File: src/rtl/fu_wb_cluster.sv
// Writeback cluster: per-FU result FIFOs feeding one round-robin arbitrated ROB writeback register.
// Define FU_WB_BYPASS_EN to let a result reach the output register directly when its FIFO is empty and it wins.

`ifndef GPR_SIZE
`define GPR_SIZE 64
`endif
`ifndef ROB_IDX_SIZE
`define ROB_IDX_SIZE 6
`endif

module fu_wb_cluster #(
  parameter int NUM_FU     = 3,
  parameter int RESQ_DEPTH = 4
) (
  input  logic                              in_clk,
  input  logic                              in_rst,
  input  logic                              in_flush,
  input  logic [NUM_FU-1:0]                 in_fu_valid,
  input  logic [NUM_FU*`GPR_SIZE-1:0]       in_fu_value,
  input  logic [NUM_FU*`ROB_IDX_SIZE-1:0]   in_fu_dst_rob_index,
  input  logic [NUM_FU-1:0]                 in_fu_set_nzcv,
  input  logic [NUM_FU*4-1:0]               in_fu_nzcv,
  output logic [NUM_FU-1:0]                 out_fu_ready,
  input  logic                              in_rob_ready,
  output logic                              out_rob_done,
  output logic [`ROB_IDX_SIZE-1:0]          out_rob_dst_rob_index,
  output logic [`GPR_SIZE-1:0]              out_rob_value,
  output logic                              out_rob_set_nzcv,
  output logic [3:0]                        out_rob_nzcv,
  output logic [$clog2(NUM_FU)-1:0]         out_rob_src_fu
);

  localparam int GW = `GPR_SIZE;
  localparam int RW = `ROB_IDX_SIZE;
  localparam int PW = $clog2(RESQ_DEPTH);
  localparam int CW = PW + 1;
  localparam int SW = $clog2(NUM_FU);

  typedef struct packed {
    logic [RW-1:0] idx;
    logic [GW-1:0] value;
    logic          set_nzcv;
    logic [3:0]    nzcv;
  } entry_t;

  entry_t        mem       [NUM_FU][RESQ_DEPTH];
  logic [PW-1:0] rd_ptr    [NUM_FU];
  logic [PW-1:0] wr_ptr    [NUM_FU];
  logic [CW-1:0] count     [NUM_FU];
  logic [CW-1:0] count_nxt [NUM_FU];
  entry_t        in_entry  [NUM_FU];

  logic [NUM_FU-1:0] ready_q;
  logic [NUM_FU-1:0] push;
  logic [NUM_FU-1:0] push_eff;
  logic [NUM_FU-1:0] pop;
  logic [NUM_FU-1:0] nonempty;
  logic [NUM_FU-1:0] req;

  logic [SW-1:0] rr_ptr;
  logic [SW-1:0] rr_nxt;
  logic [SW-1:0] win;
  logic [SW-1:0] cand;
  logic [SW:0]   cand_sum;
  logic          have_win;
  logic          win_bypass;
  logic          load_en;
  logic          do_load;
  entry_t        sel;

  logic          out_valid;
  entry_t        out_q;
  logic [SW-1:0] src_q;

  always_comb begin
    for (int i = 0; i < NUM_FU; i++) begin
      in_entry[i].idx      = in_fu_dst_rob_index[i*RW +: RW];
      in_entry[i].value    = in_fu_value[i*GW +: GW];
      in_entry[i].set_nzcv = in_fu_set_nzcv[i];
      in_entry[i].nzcv     = in_fu_nzcv[i*4 +: 4];
      nonempty[i]          = (count[i] != '0);
    end
    push = in_fu_valid & ready_q;
`ifdef FU_WB_BYPASS_EN
    req = nonempty | push;
`else
    req = nonempty;
`endif
  end

  // Circular search starting at rr_ptr; the first requesting channel wins.
  always_comb begin
    have_win = 1'b0;
    win      = '0;
    cand_sum = '0;
    cand     = '0;
    for (int off = 0; off < NUM_FU; off++) begin
      cand_sum = {1'b0, rr_ptr} + (SW+1)'(off);
      if (cand_sum >= (SW+1)'(NUM_FU))
        cand_sum = cand_sum - (SW+1)'(NUM_FU);
      cand = cand_sum[SW-1:0];
      if (!have_win && req[cand]) begin
        have_win = 1'b1;
        win      = cand;
      end
    end
  end

  always_comb begin
`ifdef FU_WB_BYPASS_EN
    win_bypass = have_win && !nonempty[win];
`else
    win_bypass = 1'b0;
`endif
    sel     = win_bypass ? in_entry[win] : mem[win][rd_ptr[win]];
    load_en = !out_valid || in_rob_ready;
    do_load = load_en && have_win;
    rr_nxt  = (win == SW'(NUM_FU - 1)) ? '0 : win + 1'b1;
    for (int i = 0; i < NUM_FU; i++) begin
      pop[i]       = do_load && !win_bypass && (win == SW'(i));
      push_eff[i]  = push[i] && !(do_load && win_bypass && (win == SW'(i)));
      count_nxt[i] = count[i] + CW'(push_eff[i]) - CW'(pop[i]);
    end
  end

  always_ff @(posedge in_clk) begin
    for (int i = 0; i < NUM_FU; i++) begin
      if (push_eff[i])
        mem[i][wr_ptr[i]] <= in_entry[i];
    end
  end

  // Reset beats flush; flush drops everything buffered but keeps the fairness pointer.
  always_ff @(posedge in_clk) begin
    if (in_rst) begin
      for (int i = 0; i < NUM_FU; i++) begin
        rd_ptr[i] <= '0;
        wr_ptr[i] <= '0;
        count[i]  <= '0;
      end
      ready_q   <= '0;
      rr_ptr    <= '0;
      out_valid <= 1'b0;
      out_q     <= '0;
      src_q     <= '0;
    end else if (in_flush) begin
      for (int i = 0; i < NUM_FU; i++) begin
        rd_ptr[i] <= '0;
        wr_ptr[i] <= '0;
        count[i]  <= '0;
      end
      ready_q   <= '1;
      out_valid <= 1'b0;
      out_q     <= '0;
      src_q     <= '0;
    end else begin
      for (int i = 0; i < NUM_FU; i++) begin
        if (push_eff[i])
          wr_ptr[i] <= wr_ptr[i] + 1'b1;
        if (pop[i])
          rd_ptr[i] <= rd_ptr[i] + 1'b1;
        count[i]   <= count_nxt[i];
        ready_q[i] <= (count_nxt[i] < CW'(RESQ_DEPTH));
      end
      if (do_load) begin
        out_valid <= 1'b1;
        out_q     <= sel;
        src_q     <= win;
        rr_ptr    <= rr_nxt;
      end else if (out_valid && in_rob_ready) begin
        out_valid <= 1'b0;
        out_q     <= '0;
        src_q     <= '0;
      end
    end
  end

  assign out_fu_ready          = ready_q;
  assign out_rob_done          = out_valid;
  assign out_rob_dst_rob_index = out_q.idx;
  assign out_rob_value         = out_q.value;
  assign out_rob_set_nzcv      = out_q.set_nzcv;
  assign out_rob_nzcv          = out_q.nzcv;
  assign out_rob_src_fu        = src_q;

endmodule
File: config.mk
export PLATFORM = ihp-sg13g2
export DESIGN_NAME = fu_wb_cluster
export DESIGN_NICKNAME = d
export VERILOG_FILES = /design/src/rtl/fu_wb_cluster.sv
export SDC_FILE = /design/constraint.sdc
export NUM_CORES = 1
export LEC_CHECK = 0
export BUFFER_PORTS_ARGS = -buffer_cell sg13g2_buf_2
export CORE_MARGIN = 25
export CORE_UTILIZATION = 35
export CTS_BUF_LIST = sg13g2_buf_4
export DETAILED_ROUTE_END_ITERATION = 7
export PLACE_DENSITY = 0.53
export SLEW_MARGIN = 20
export SYNTH_ARGS = -nofsm -noshare
export SYNTH_HDL_FRONTEND = slang
export SYNTH_SLANG_ARGS = --single-unit
export TNS_END_PERCENT = 20
File: constraint.sdc
create_clock -name in_clk -period 3.7 [get_ports in_clk]
set_clock_uncertainty 0.05 [all_clocks]
set_input_delay 0.185 -clock in_clk [delete_from_list [all_inputs] [get_ports in_clk]]
set_output_delay 0.185 -clock in_clk [all_outputs]
set_load 0.005 [all_outputs]
# After elaboration in Yosys (flattened, before gate mapping)
# Memories as Yosys holds them, arrays and structs flattened.
# Index checks and enable logic that the tools add are counted.
dict set report totals {
  ram_bits 921
  output_inout_bits 81
  mem_count 4
  register_bits 83
  elab_cells 178
}
# name depth word_bits read_ports rd_ports_with_merged_regs wr line_no
set memory_table {}
lappend memory_table {mem 3 300 1 0 3 46} ;# entry_t mem [NUM_FU][RESQ_DEPTH];
lappend memory_table {count 3 3 3 0 3 49} ;# logic [CW-1:0] count [NUM_FU];
lappend memory_table {rd_ptr 3 2 4 0 3 47} ;# logic [PW-1:0] rd_ptr [NUM_FU];
lappend memory_table {wr_ptr 3 2 3 0 3 48} ;# logic [PW-1:0] wr_ptr [NUM_FU];
dict set report classes {
  eq_ne 2
  magnitude_cmp 16
  n_bitwise 24
  addsub 18
  n_reduce_logical 21
  mux 85
}
# cell n
set ops {}
lappend ops {{300-bit 2-to-1 mux} 3}
lappend ops {{75-bit 2-to-1 mux} 7}
lappend ops {{75-bit demux with 2-bit select} 3}
lappend ops {{75-bit binary-select mux with 2-bit select} 1}
lappend ops {{2-bit 2-to-1 mux} 21}
lappend ops {{1-bit 2-to-1 mux} 40}
lappend ops {{3-bit 2-to-1 mux} 7}
lappend ops {{1-bit OR} 18}
lappend ops {{2-bit by 1-bit adder with 2-bit output, second input constant} 7}
lappend ops {{3-bit >= comparator, second input constant} 4}
lappend ops {{2-bit inverter with 3-bit output} 4}
lappend ops {{1-bit logical AND} 10}
lappend ops {{3-bit by 1-bit adder with 3-bit output} 3}
lappend ops {{2-bit by 3-bit less-than comparator with 1-bit output, second input constant} 3}
lappend ops {{3-bit by 1-bit less-than comparator with 1-bit output, second input constant} 3}
lappend ops {{3-bit less-than comparator, second input constant} 3}
lappend ops {{3-bit nonzero test} 3}
lappend ops {{3-bit by 1-bit subtractor with 3-bit output} 3}
lappend ops {{1-bit binary-select mux with 2-bit select} 3}
lappend ops {{3-bit by 2-bit >= comparator with 1-bit output, second input constant} 2}
lappend ops {{2-bit subtractor, second input constant} 3}
lappend ops {{2-bit by 1-bit adder with 3-bit output, second input constant} 1}
lappend ops {{2-bit by 2-bit adder with 3-bit output, second input constant} 1}
lappend ops {{3-bit bitwise AND} 1}
lappend ops {{other kinds (10)} 12}

# Longest topological paths before layout
# Gate-level depths: netlist of the first run.
dict set report depth {
  ltp_word 18
  ltp_mapped 14
  ltp_nobuf 7
}

# Worst setup path after synthesis of the first run
# OpenSTA, ideal clock, no wires.
dict set report synth_timing {
  path_type {register to register}
  from {memory count[0][1] (netlist bit)}
  to {register out_q, in the netlist out_rob_dst_rob_index[5]}
  t_required_ps 3512
  stages_incl_launch_ff 14
  t_arrival_ps 1530
  setup_ps 138
  setup_slack_ps 1981
  path_cell_list {dfrbpq_1 -> buf_8 -> or3_1 -> buf_8 -> and3_1 -> a221oi_1 -> buf_8 -> nand2_2 -> buf_8 -> buf_8 -> buf_16 -> nor4_2 -> a21oi_1 -> a221oi_1}
}
# element line_no
set synth_lines {}
lappend synth_lines {{start: declaration} 49}
lappend synth_lines {{end signal: assignment} 167} ;# out_q <= sel;
lappend synth_lines {{end: declaration} 72} ;# entry_t out_q;

==> flow_summary_export.csv, run 1 <==
group,metric,value,unit
clocking,clk_pin_slew,0.05,ns
logic_synthesis,yosys.area.top_type,"dfrbpq_1",
grt,grt_use_metal4,0.108,%
place,io_buffer_count,312,
critical_path,worstSetupPathType,"reg2reg",
critical_path,endpoint_kind,"flop",
logic_synthesis,synth_comb_area_leader,"multiplexers",
route,avgViaCountPerCell,5.60,
power,p_sw,5.75,mW
logic_synthesis,yosys_warnings,3,
critical_path,critPathLaunchType,"flop",
critical_path,path_cells,"or3_1 > a22oi_1 > a221oi_1 > buf_1 > buf_1 > buf_1 > buf_1 > a21o_1 > o21ai_1 > a221oi_1 > a21o_1",
power,p_sw_share,21.2,%
route,wire_per_inst,36.1,um
grt,overflow,0,
place,gp_congestion,0.506,
critical_path,crit_path_max_incr_delay,0.64,ns
sta,hold_ws,0.106,ns
logic_synthesis,ys.flop_type,"dfrbpq_1",
logic_synthesis,synth.distinct_cells,36,
sta,tightest_slew,0.963,ns
clocking,cts_resized,0,
route,vias,35100,
logic_synthesis,synthMuxAreaShare,19.9,%
clocking,clockBufferDepth,4,
route,drt-initial-drc-count,1689,
sta,slew_violations,0,
cells_and_area,n_antenna_cell,0,
logic_synthesis,avgSynthCellArea,21.8,sq um
power,ir_drop,6.28,mV
power,p_per_area,248,nW/um^2
grt,grt_pass1_wl,319000,um
power,pwr-share-comb,15.8,%
run_status,failed_checks,"max-fanout violations",
logic_synthesis,yosysMostFrequentCell,"dfrbpq_1",
logic_synthesis,synthTopCellsByCount,"dfrbpq_1, mux2_1, o21ai_1",
clocking,cts_tree,"done",
critical_path,slowest_stage,"a221oi_1",
grt,grt_pass1_vias,38600,
critical_path,r2r_end,"out_rob_value[21]$_SDFFE_PP0P_",
clocking,worstSkewPairLatency,0.71,ns
critical_path,worstReg2RegStart,"count[0][0]$_SDFF_PN0_",
cells_and_area,design_area,109000,sq um
cells_and_area,syn2layout_area_growth,24.5,%
min_path,holdCritPathClass,"in2reg",
run_status,outcome,"finished with violations",
clocking,hold_buffers,416,
clocking,clockRootBuffer,"buf_4",
floorplanning,nWellTaps,0,
sta,timing.final.crit_share,90.0,%
sta,tns,0,ns
clocking,postCtsSetupBuffers,0,
route,routed_wl,226000,um
clocking,cts_inserted_buffers,235,
sta,max_freq,300,MHz
logic_synthesis,synthTopCellsByArea,"dfrbpq_1, mux2_1, o21ai_1, a221oi_1, a21o_1",
sta,finalCriticalPeriod,3.33,ns
cells_and_area,final_layout_size_suffix_gt1_share,10.2,%
critical_path,crit_start,"count[0][0]$_SDFF_PN0_",
power,leakagePower,9370,nW
sta,final-setup-viol-count,0,
floorplanning,dieWidth,551,um
grt,grt_max_degree,17,
power,intPower,21.4,mW
sta,slew_headroom,61.6,%
flow_run,drv_cap,0,
critical_path,critPathRequiredTime,4.23,ns
logic_synthesis,netlist_area,87800,sq um
clocking,cts_sinks,1004,
place,placed_area,97300,sq um
critical_path,endpoint,"out_rob_value[21]$_SDFFE_PP0P_",
power,seq_power_share,64.2,%
grt,grt.busiest_layer,"Metal3",
power,p_clk_share,20.0,%
cells_and_area,final_nets,6386,
grt,grt_use_total,9.42,%
logic_synthesis,synthSimpleGateAreaFrac,8.18,%
critical_path,path_max_fanout,8,
logic_synthesis,synth_compound_area_share,9.89,%
critical_path,rr_worst_depth,11,
cells_and_area,final_cell_count_no_fill,6265,
logic_synthesis,syn_inst,4020,
logic_synthesis,yosysTopAreaCellShare,56.0,%
sta,finalHoldViolCount,0,
critical_path,crit_arrival,3.86,ns
grt,grt_use_metal2,17.9,%
floorplanning,placementRows,132,
route,firstDrtPassIters,5,
floorplanning,die-area,303000,sq um
floorplanning,initial_core_util,35.2,%
grt,antenna_found_initial,5,
floorplanning,die_h,551,um
floorplanning,coreArea,250000,sq um
logic_synthesis,synth_seq_area_share,56.0,%
clocking,htree_levels,5,
critical_path,r2r_slack,0.37,ns
logic_synthesis,synthXorXnorAreaFrac,0.397,%
route,remaining_drc_errors,0,
place,place_hpwl,179000,um
floorplanning,io_pins,313,
grt,metal3_usage,19.3,%
critical_path,cp_common_cell,"buf_1",
sta,rsz0062_at_grt,"false",
route,drtAntennaViolNets,0,
logic_synthesis,ys_ff_latch,1004,
sta,drv_fanout,1,
place,dp.cells,5435,
[final cells by class]
type / instances / area [sq um]
fill: 14800 / 140000
clock buffer: 241 / 3500
multi-input combinational: 2502 / 33600
sequential: 1004 / 49200
tie: 1004 / 7290
clock inverter: 107 / 637
inverter: 131 / 713
timing repair buffer: 1276 / 14400
[registers in the layout, indices dropped and copies added, names as in the netlist]
register / cells
count: 9
out_rob_value: 64
out_rob_src_fu: 2
out_rob_set_nzcv: 1
mem: 900
rr_ptr: 2
wr_ptr: 6
out_fu_ready: 3
rd_ptr: 6
out_rob_dst_rob_index: 6
out_rob_nzcv: 4
out_rob_done: 1
[how the worst min path moves through the flow]
stage,start,end,depth (start not counted)
floorplan,mem[0][98]$_DFFE_PP_,mem[0][98]$_DFFE_PP_,2
global placement,mem[0][223]$_DFFE_PP_,mem[0][223]$_DFFE_PP_,2
detailed placement,mem[0][91]$_DFFE_PP_,mem[0][91]$_DFFE_PP_,2
CTS,in_fu_value[57],mem[0][62]$_DFFE_PP_,3
global route,in_fu_dst_rob_index[3],mem[0][222]$_DFFE_PP_,4
finish,in_fu_dst_rob_index[3],mem[0][222]$_DFFE_PP_,4
[cells by family after synthesis]
| logic type | Yosys count |
|---|---|
| buf+inv | 513 |
| simple gates | 719 |
| mux | 961 |
| other cells | 1 |
| xor+xnor | 24 |
| compound gates | 798 |
| flops | 1004 |
[critical path, delay by kind of cell (launching register included)]
| family | cells | cell delay [ns] |
|---|---|---|
| AOI/OAI and AO/OA | 6 | 1.85 |
| buffers and inverters | 4 | 0.85 |
| DFF | 1 | 0.25 |
| and+or+nand+nor | 1 | 0.20 |
[power groups by stage]
| stage | logic [mW] | registers [mW] | clock network, mW |
|---|---|---|---|
| 2_1_floorplan | 2.80 | 17.3 | 0 |
| 3_3_place_gp | 3.89 | 17.6 | 0 |
| 3_5_place_dp | 3.91 | 17.6 | 0 |
| 4_1_cts | 4.26 | 17.4 | 5.43 |
| 5_1_grt | 4.73 | 17.5 | 5.94 |
| 6_report | 4.29 | 17.4 | 5.41 |
[layout by cell type, fill, tap and decap left out, types with 14 or more instances in the layout]
| cell | Yosys | layout |
|---|---|---|
| dlygate4sd3_1 | 0 | 482 |
| and2_1 | 54 | 54 |
| inv_2 | 0 | 24 |
| buf_2 | 114 | 342 |
| and3_1 | 82 | 82 |
| dfrbpq_1 | 1004 | 1004 |
| nand2b_1 | 55 | 55 |
| xnor2_1 | 16 | 16 |
| nor2_1 | 60 | 60 |
| buf_4 | 44 | 250 |
| nand2_1 | 193 | 193 |
| a221oi_1 | 157 | 157 |
| tiehi | 1 | 1004 |
| nand3b_1 | 87 | 87 |
| buf_1 | 170 | 441 |
| nor3_1 | 25 | 25 |
| a21oi_1 | 183 | 183 |
| nor4_2 | 14 | 14 |
| inv_1 | 131 | 212 |
| nand3_1 | 72 | 72 |
| a21o_1 | 154 | 154 |
| mux2_1 | 961 | 961 |
| o21ai_1 | 289 | 289 |
| and4_1 | 50 | 50 |
| a22oi_1 | 14 | 14 |
[through the flow]
step | total power [mW] | util (%) | setup WS [ns]
4_1_cts | 27.1 | 43.4 | 0.329
6_report | 27.1 | 43.8 | 0.368
3_3_place_gp | 21.5 | 39.0 | 0.328
2_1_floorplan | 20.1 | - | 1.98
5_1_grt | 28.2 | 43.8 | 0.0402
3_5_place_dp | 21.5 | 39.0 | 0.373
[metal layers]
layer	part of all wire [%]	vias up	routed length, um
Metal1	-	18600	-
Metal2	43	16000	96500
Metal3	56	470	127000
Metal4	1.3	14	2870
Metal5	0.16	-	360
Power figures use the tool's default switching activity.
==> run 2: changes to the inputs <==
--- a/config.mk
+++ b/config.mk
@@ -12,5 +12,4 @@
 export DETAILED_ROUTE_END_ITERATION = 7
 export PLACE_DENSITY = 0.53
-export SLEW_MARGIN = 20
 export SYNTH_ARGS = -nofsm -noshare
 export SYNTH_HDL_FRONTEND = slang
==> constraint.sdc (replaced) <==
create_clock -name in_clk -period 3.7 [get_ports in_clk]
set_clock_uncertainty 0.05 [all_clocks]
set_input_delay 0.555 -clock in_clk [delete_from_list [all_inputs] [get_ports in_clk]]
set_output_delay 0.555 -clock in_clk [all_outputs]
set_load 0.05 [all_outputs]
==> flow_summary_export.csv, run 2 (synthesis results as in run 1) <==
group,metric,value,unit
place,place_hpwl,180000,um
sta,rsz0062_at_grt,"false",
sta,max_freq,307,MHz
min_path,hold_start,"in_flush",
clocking,cts_tree,"done",
sta,tightest_slew,0.973,ns
run_status,failed_checks,"max-fanout violations",
sta,slew_headroom,61.2,%
floorplanning,die_h,551,um
sta,final-setup-viol-count,0,
floorplanning,initial_core_util,35.2,%
sta,timing.final.crit_share,88.0,%
min_path,holdPathEnd,"rr_ptr[1]$_SDFFE_PP0P_",
cells_and_area,final_cell_mix,"dfrbpq_1, tiehi, mux2_1",
route,remaining_drc_errors,0,
min_path,holdCritPathClass,"in2reg",
critical_path,crit_arrival,3.75,ns
critical_path,critPathLaunchType,"flop",
floorplanning,placementRows,132,
grt,antenna_found_initial,10,
sta,finalHoldViolCount,0,
clocking,cts_sinks,1004,
run_status,outcome,"finished with violations",
route,drtAntennaViolNets,0,
floorplanning,coreArea,250000,sq um
critical_path,worstReg2RegStart,"count[0][0]$_SDFF_PN0_",
critical_path,worstSetupPathType,"reg2reg",
critical_path,rr_worst_depth,10,
route,wire_per_inst,37.2,um
clocking,cts_inserted_buffers,238,
grt,grt_pass1_wl,314000,um
critical_path,critPathRequiredTime,4.20,ns
power,leakagePower,9540,nW
critical_path,r2r_end,"out_rob_value[4]$_SDFFE_PP0P_",
grt,grt_use_total,9.35,%
grt,grt_pass1_vias,37600,
place,io_buffer_count,312,
clocking,clockRootBuffer,"buf_4",
route,routed_wl,224000,um
critical_path,endpoint_kind,"flop",
critical_path,r2r_slack,0.44,ns
cells_and_area,syn2layout_area_growth,19.9,%
place,gp_congestion,0.501,
floorplanning,die-area,303000,sq um
route,firstDrtPassIters,5,
grt,grt_max_degree,17,
sta,finalCriticalPeriod,3.26,ns
sta,slew_violations,0,
route,drt-initial-drc-count,1553,
sta,drv_fanout,1,
floorplanning,io_pins,313,
cells_and_area,fill_cells,15000,
power,p_per_area,258,nW/um^2
route,vias,34200,
min_path,whs_path_depth,4,
flow_run,drv_cap,0,
clocking,clk_pin_slew,0.05,ns
sta,tns,0,ns
cells_and_area,final_layout_size_suffix_gt1_share,10.9,%
cells_and_area,largest_register_ffs,900,
critical_path,path_max_fanout,8,
clocking,worstSkewPairLatency,0.69,ns
power,ir_drop,4.18,mV
clocking,htree_levels,5,
floorplanning,dieWidth,551,um
route,avgViaCountPerCell,5.68,
sta,hold_ws,0.184,ns
floorplanning,nWellTaps,0,
grt,overflow,0,
cells_and_area,final_nets,6146,
clocking,postCtsSetupBuffers,0,
clocking,clockBufferDepth,4,
[run 2: cell type report]
cell class / count / area, sq um / share of cell area [%]
clock inverters: 103 / 628 / 0.596
multi-input cells: 2502 / 33600 / 32.0
inverters: 131 / 713 / 0.677
clock buffers: 241 / 3500 / 3.32
flip-flops and latches: 1004 / 49200 / 46.7
tie cells: 1004 / 7290 / 6.92
repair buffers: 1033 / 10300 / 9.82
diodes: 1 / 5.44 / 0.00517
[run 2: stage by stage]
stage,worst slack [ns],instance area (sq um),instances,utilization (%),power [mW]
after CTS,0.321,105000,6013,42.2,27.2
after global placement,0.389,97500,5446,39.1,21.8
final,0.444,105000,6019,42.2,27.2
after detailed placement,0.348,97500,5446,39.1,21.8
after global routing,0.0752,105000,6019,42.2,28.3
after floorplan,1.89,95100,5023,-,20.3
[run 2: power by group]
part,internal (mW),total [mW],switching (mW)
clock,2.50,5.39,2.89
sequential,16.8,17.4,0.650
combinational,1.94,4.34,2.40
total,21.2,27.2,5.94
[run 2: how the worst max path moves through the flow]
stage | start | to | slack (ns)
floorplan | in_flush | out_rob_dst_rob_index[1]$_SDFFE_PP0P_ | 1.89
global placement | count[0][0]$_SDFF_PN0_ | out_rob_value[60]$_SDFFE_PP0P_ | 0.39
detailed placement | count[0][0]$_SDFF_PN0_ | out_rob_value[62]$_SDFFE_PP0P_ | 0.35
CTS | count[0][0]$_SDFF_PN0_ | out_rob_value[62]$_SDFFE_PP0P_ | 0.32
global route | count[0][0]$_SDFF_PN0_ | out_rob_value[62]$_SDFFE_PP0P_ | 0.08
finish | count[0][0]$_SDFF_PN0_ | out_rob_value[4]$_SDFFE_PP0P_ | 0.44
[run 2: what timing repair did]
item | CTS | global route
resized for setup | 0 | 0
hold buffers | 223 | 5
hold endpoints to repair | 877 | 13
[run 2: critical path, cell delays in order (launching register included)]
cell and delay [ns]:
dfrbpq_1 0.25, or3_1 0.21, a22oi_1 0.23, a221oi_1 0.52
buf_1 0.31, nand2_2 0.28, buf_1 0.30, buf_1 0.25
mux2_1 0.27, a221oi_1 0.31, a22oi_1 0.13
[run 2: routing by layer]
layer   wire, um  global-route usage, %
Metal3    126000                   19.3
Metal4      3100                 0.0325
Metal2     94300                   17.7
Metal5       553                 0.0731
==> run 3: changes to the inputs <==
Settings changed: CAP_MARGIN from default to 5, SETUP_SLACK_MARGIN from default to 0.5.
==> flow_summary_export.csv, run 3 (synthesis results as in run 1) <==
group,metric,value,unit
cells_and_area,final_layout_size_suffix_gt1_share,10.9,%
power,p_sw,5.94,mW
sta,finalHoldViolCount,0,
floorplanning,die_h,551,um
route,vias,34200,
power,p_sw_share,21.9,%
power,p_per_area,258,nW/um^2
clocking,htree_levels,5,
place,place_hpwl,180000,um
sta,rsz0062_at_grt,"true",
run_status,failed_checks,"max-fanout violations",
flow_run,drv_cap,0,
route,wire_per_inst,37.2,um
sta,slew_headroom,61.9,%
grt,antenna_found_initial,10,
route,routed_wl,224000,um
critical_path,cp_num_buf_inv,6,
place,placed_area,97500,sq um
critical_path,cp_common_cell,"buf_1",
power,intPower,21.2,mW
place,gp_congestion,0.501,
sta,slew_violations,0,
critical_path,endpoint,"out_rob_value[4]$_SDFFE_PP0P_",
floorplanning,placementRows,132,
critical_path,slowest_stage,"a221oi_1",
cells_and_area,final_cell_mix,"dfrbpq_1, tiehi, mux2_1",
route,firstDrtPassIters,5,
route,drt-initial-drc-count,1590,
critical_path,worstReg2RegStart,"count[0][7]$_SDFF_PN0_",
power,ir_drop,4.01,mV
power,leakagePower,9540,nW
cells_and_area,final_nets,6155,
grt,grt_max_degree,17,
clocking,clockRootBuffer,"buf_4",
critical_path,worstSetupPathType,"reg2reg",
sta,finalCriticalPeriod,2.97,ns
sta,tns,0,ns
grt,grt_pass1_wl,314000,um
clocking,cts_tree,"done",
route,remaining_drc_errors,0,
floorplanning,nWellTaps,0,
critical_path,crit_arrival,3.46,ns
cells_and_area,syn2layout_area_growth,20.0,%
sta,drv_fanout,1,
critical_path,r2r_slack,0.73,ns
power,pwr-share-comb,16.0,%
critical_path,endpoint_kind,"flop",
sta,max_freq,337,MHz
power,seq_power_share,64.1,%
critical_path,critical-path-top-delay-family,"buffers and inverters",
floorplanning,initial_core_util,35.2,%
grt,grt_use_total,9.35,%
route,drtAntennaViolNets,0,
critical_path,critPathRequiredTime,4.19,ns
route,avgViaCountPerCell,5.68,
sta,timing.final.crit_share,80.3,%
clocking,clockBufferDepth,4,
run_status,outcome,"finished with violations",
clocking,clk_pin_slew,0.05,ns
clocking,cts_sinks,1004,
floorplanning,io_pins,313,
critical_path,path_max_fanout,8,
min_path,holdCritPathClass,"in2reg",
floorplanning,coreArea,250000,sq um
cells_and_area,largest_register_ffs,900,
critical_path,crit_path_max_incr_delay,0.33,ns
clocking,worstSkewPairLatency,0.69,ns
clocking,cts_inserted_buffers,238,
floorplanning,dieWidth,551,um
power,p_clk_share,19.8,%
power,p_total,27.2,mW
cells_and_area,fin_util,42.2,%
grt,overflow,0,
grt,grt_pass1_vias,37600,
critical_path,crit_start,"count[0][7]$_SDFF_PN0_",
critical_path,critPathLaunchType,"flop",
critical_path,rr_worst_depth,13,
floorplanning,die-area,303000,sq um
critical_path,path_cells,"or3_1 > buf_1 > nor3_1 > a221oi_1 > buf_2 > buf_1 > nand2_2 > buf_1 > buf_1 > buf_1 > mux2_1 > a221oi_1 > a22oi_1",
sta,final-setup-viol-count,0,
sta,tightest_slew,0.954,ns
critical_path,r2r_end,"out_rob_value[4]$_SDFFE_PP0P_",
place,io_buffer_count,312,
critical_path,cp.depth,13,
cells_and_area,design_area,105000,sq um
run 3: timing repair:
item / CTS / global route
hold buffers: 223 / 5
setup endpoints to repair: 6 / 10
setup buffers: 2 / 7
pin swaps: 1 / 7
endpoints found under the hold margin: 877 / 13
resized for setup: 0 / 1
run 3: through the flow:
step,hold slack [ns],setup WS [ns],cells
floorplan,0.226,1.89,5023
global placement,0.241,0.389,5446
detailed placement,0.245,0.348,5446
CTS,0.00151,0.525,6015
global route,0.0288,0.474,6028
finish,0.176,0.730,6028
run 3: cell type report:
type / instances / area, sq um
Timing Repair Buffer: 1042 / 10400
Clock inverter: 103 / 628
Antenna cell: 1 / 5.44
Fill cell: 15000 / 144000
Multi-Input combinational cell: 2502 / 33600
Clock buffer: 241 / 3500
Inverter: 131 / 713
Tie cell: 1004 / 7290
Sequential cell: 1004 / 49200
run 3: worst reg2reg max path: stages, from the launching register on:
cell and delay (ns):
dfrbpq_1 0.23, or3_1 0.19, buf_1 0.15, nor3_1 0.14
a221oi_1 0.07, buf_2 0.13, buf_1 0.18, nand2_2 0.13
buf_1 0.17, buf_1 0.30, buf_1 0.30, mux2_1 0.31
a221oi_1 0.34, a22oi_1 0.14
run 3: worst min path at each step:
stage / from / to / slack [ns] / cells past startpoint
detailed placement: mem[0][212]$_DFFE_PP_ / mem[0][212]$_DFFE_PP_ / 0.24 / 2
floorplan: mem[0][98]$_DFFE_PP_ / mem[0][98]$_DFFE_PP_ / 0.23 / 2
CTS: in_fu_value[5] / mem[0][10]$_DFFE_PP_ / 0.002 / 2
global placement: mem[0][196]$_DFFE_PP_ / mem[0][196]$_DFFE_PP_ / 0.24 / 2
global route: in_flush / out_fu_ready[2]$_SDFF_PP0_ / 0.03 / 3
finish: in_flush / rr_ptr[1]$_SDFFE_PP0P_ / 0.18 / 4
run 3: metal layers:
metal   share of wire [%]  wire [um]  vias up  GRT usage, %
Metal5               0.28        634        -        0.0731
Metal3                 56     126000      456          19.3
Metal1                  -          -    18100             -
Metal2                 42      94500    15600          17.7
Metal4                1.3       3010       21        0.0325
run 3: power groups by stage:
stage | Combinational [mW] | Clock (mW) | Sequential (mW)
3_3_place_gp | 4.16 | 0 | 17.6
3_5_place_dp | 4.17 | 0 | 17.6
5_1_grt | 4.80 | 5.92 | 17.5
4_1_cts | 4.38 | 5.42 | 17.4
2_1_floorplan | 2.80 | 0 | 17.5
6_report | 4.35 | 5.39 | 17.4
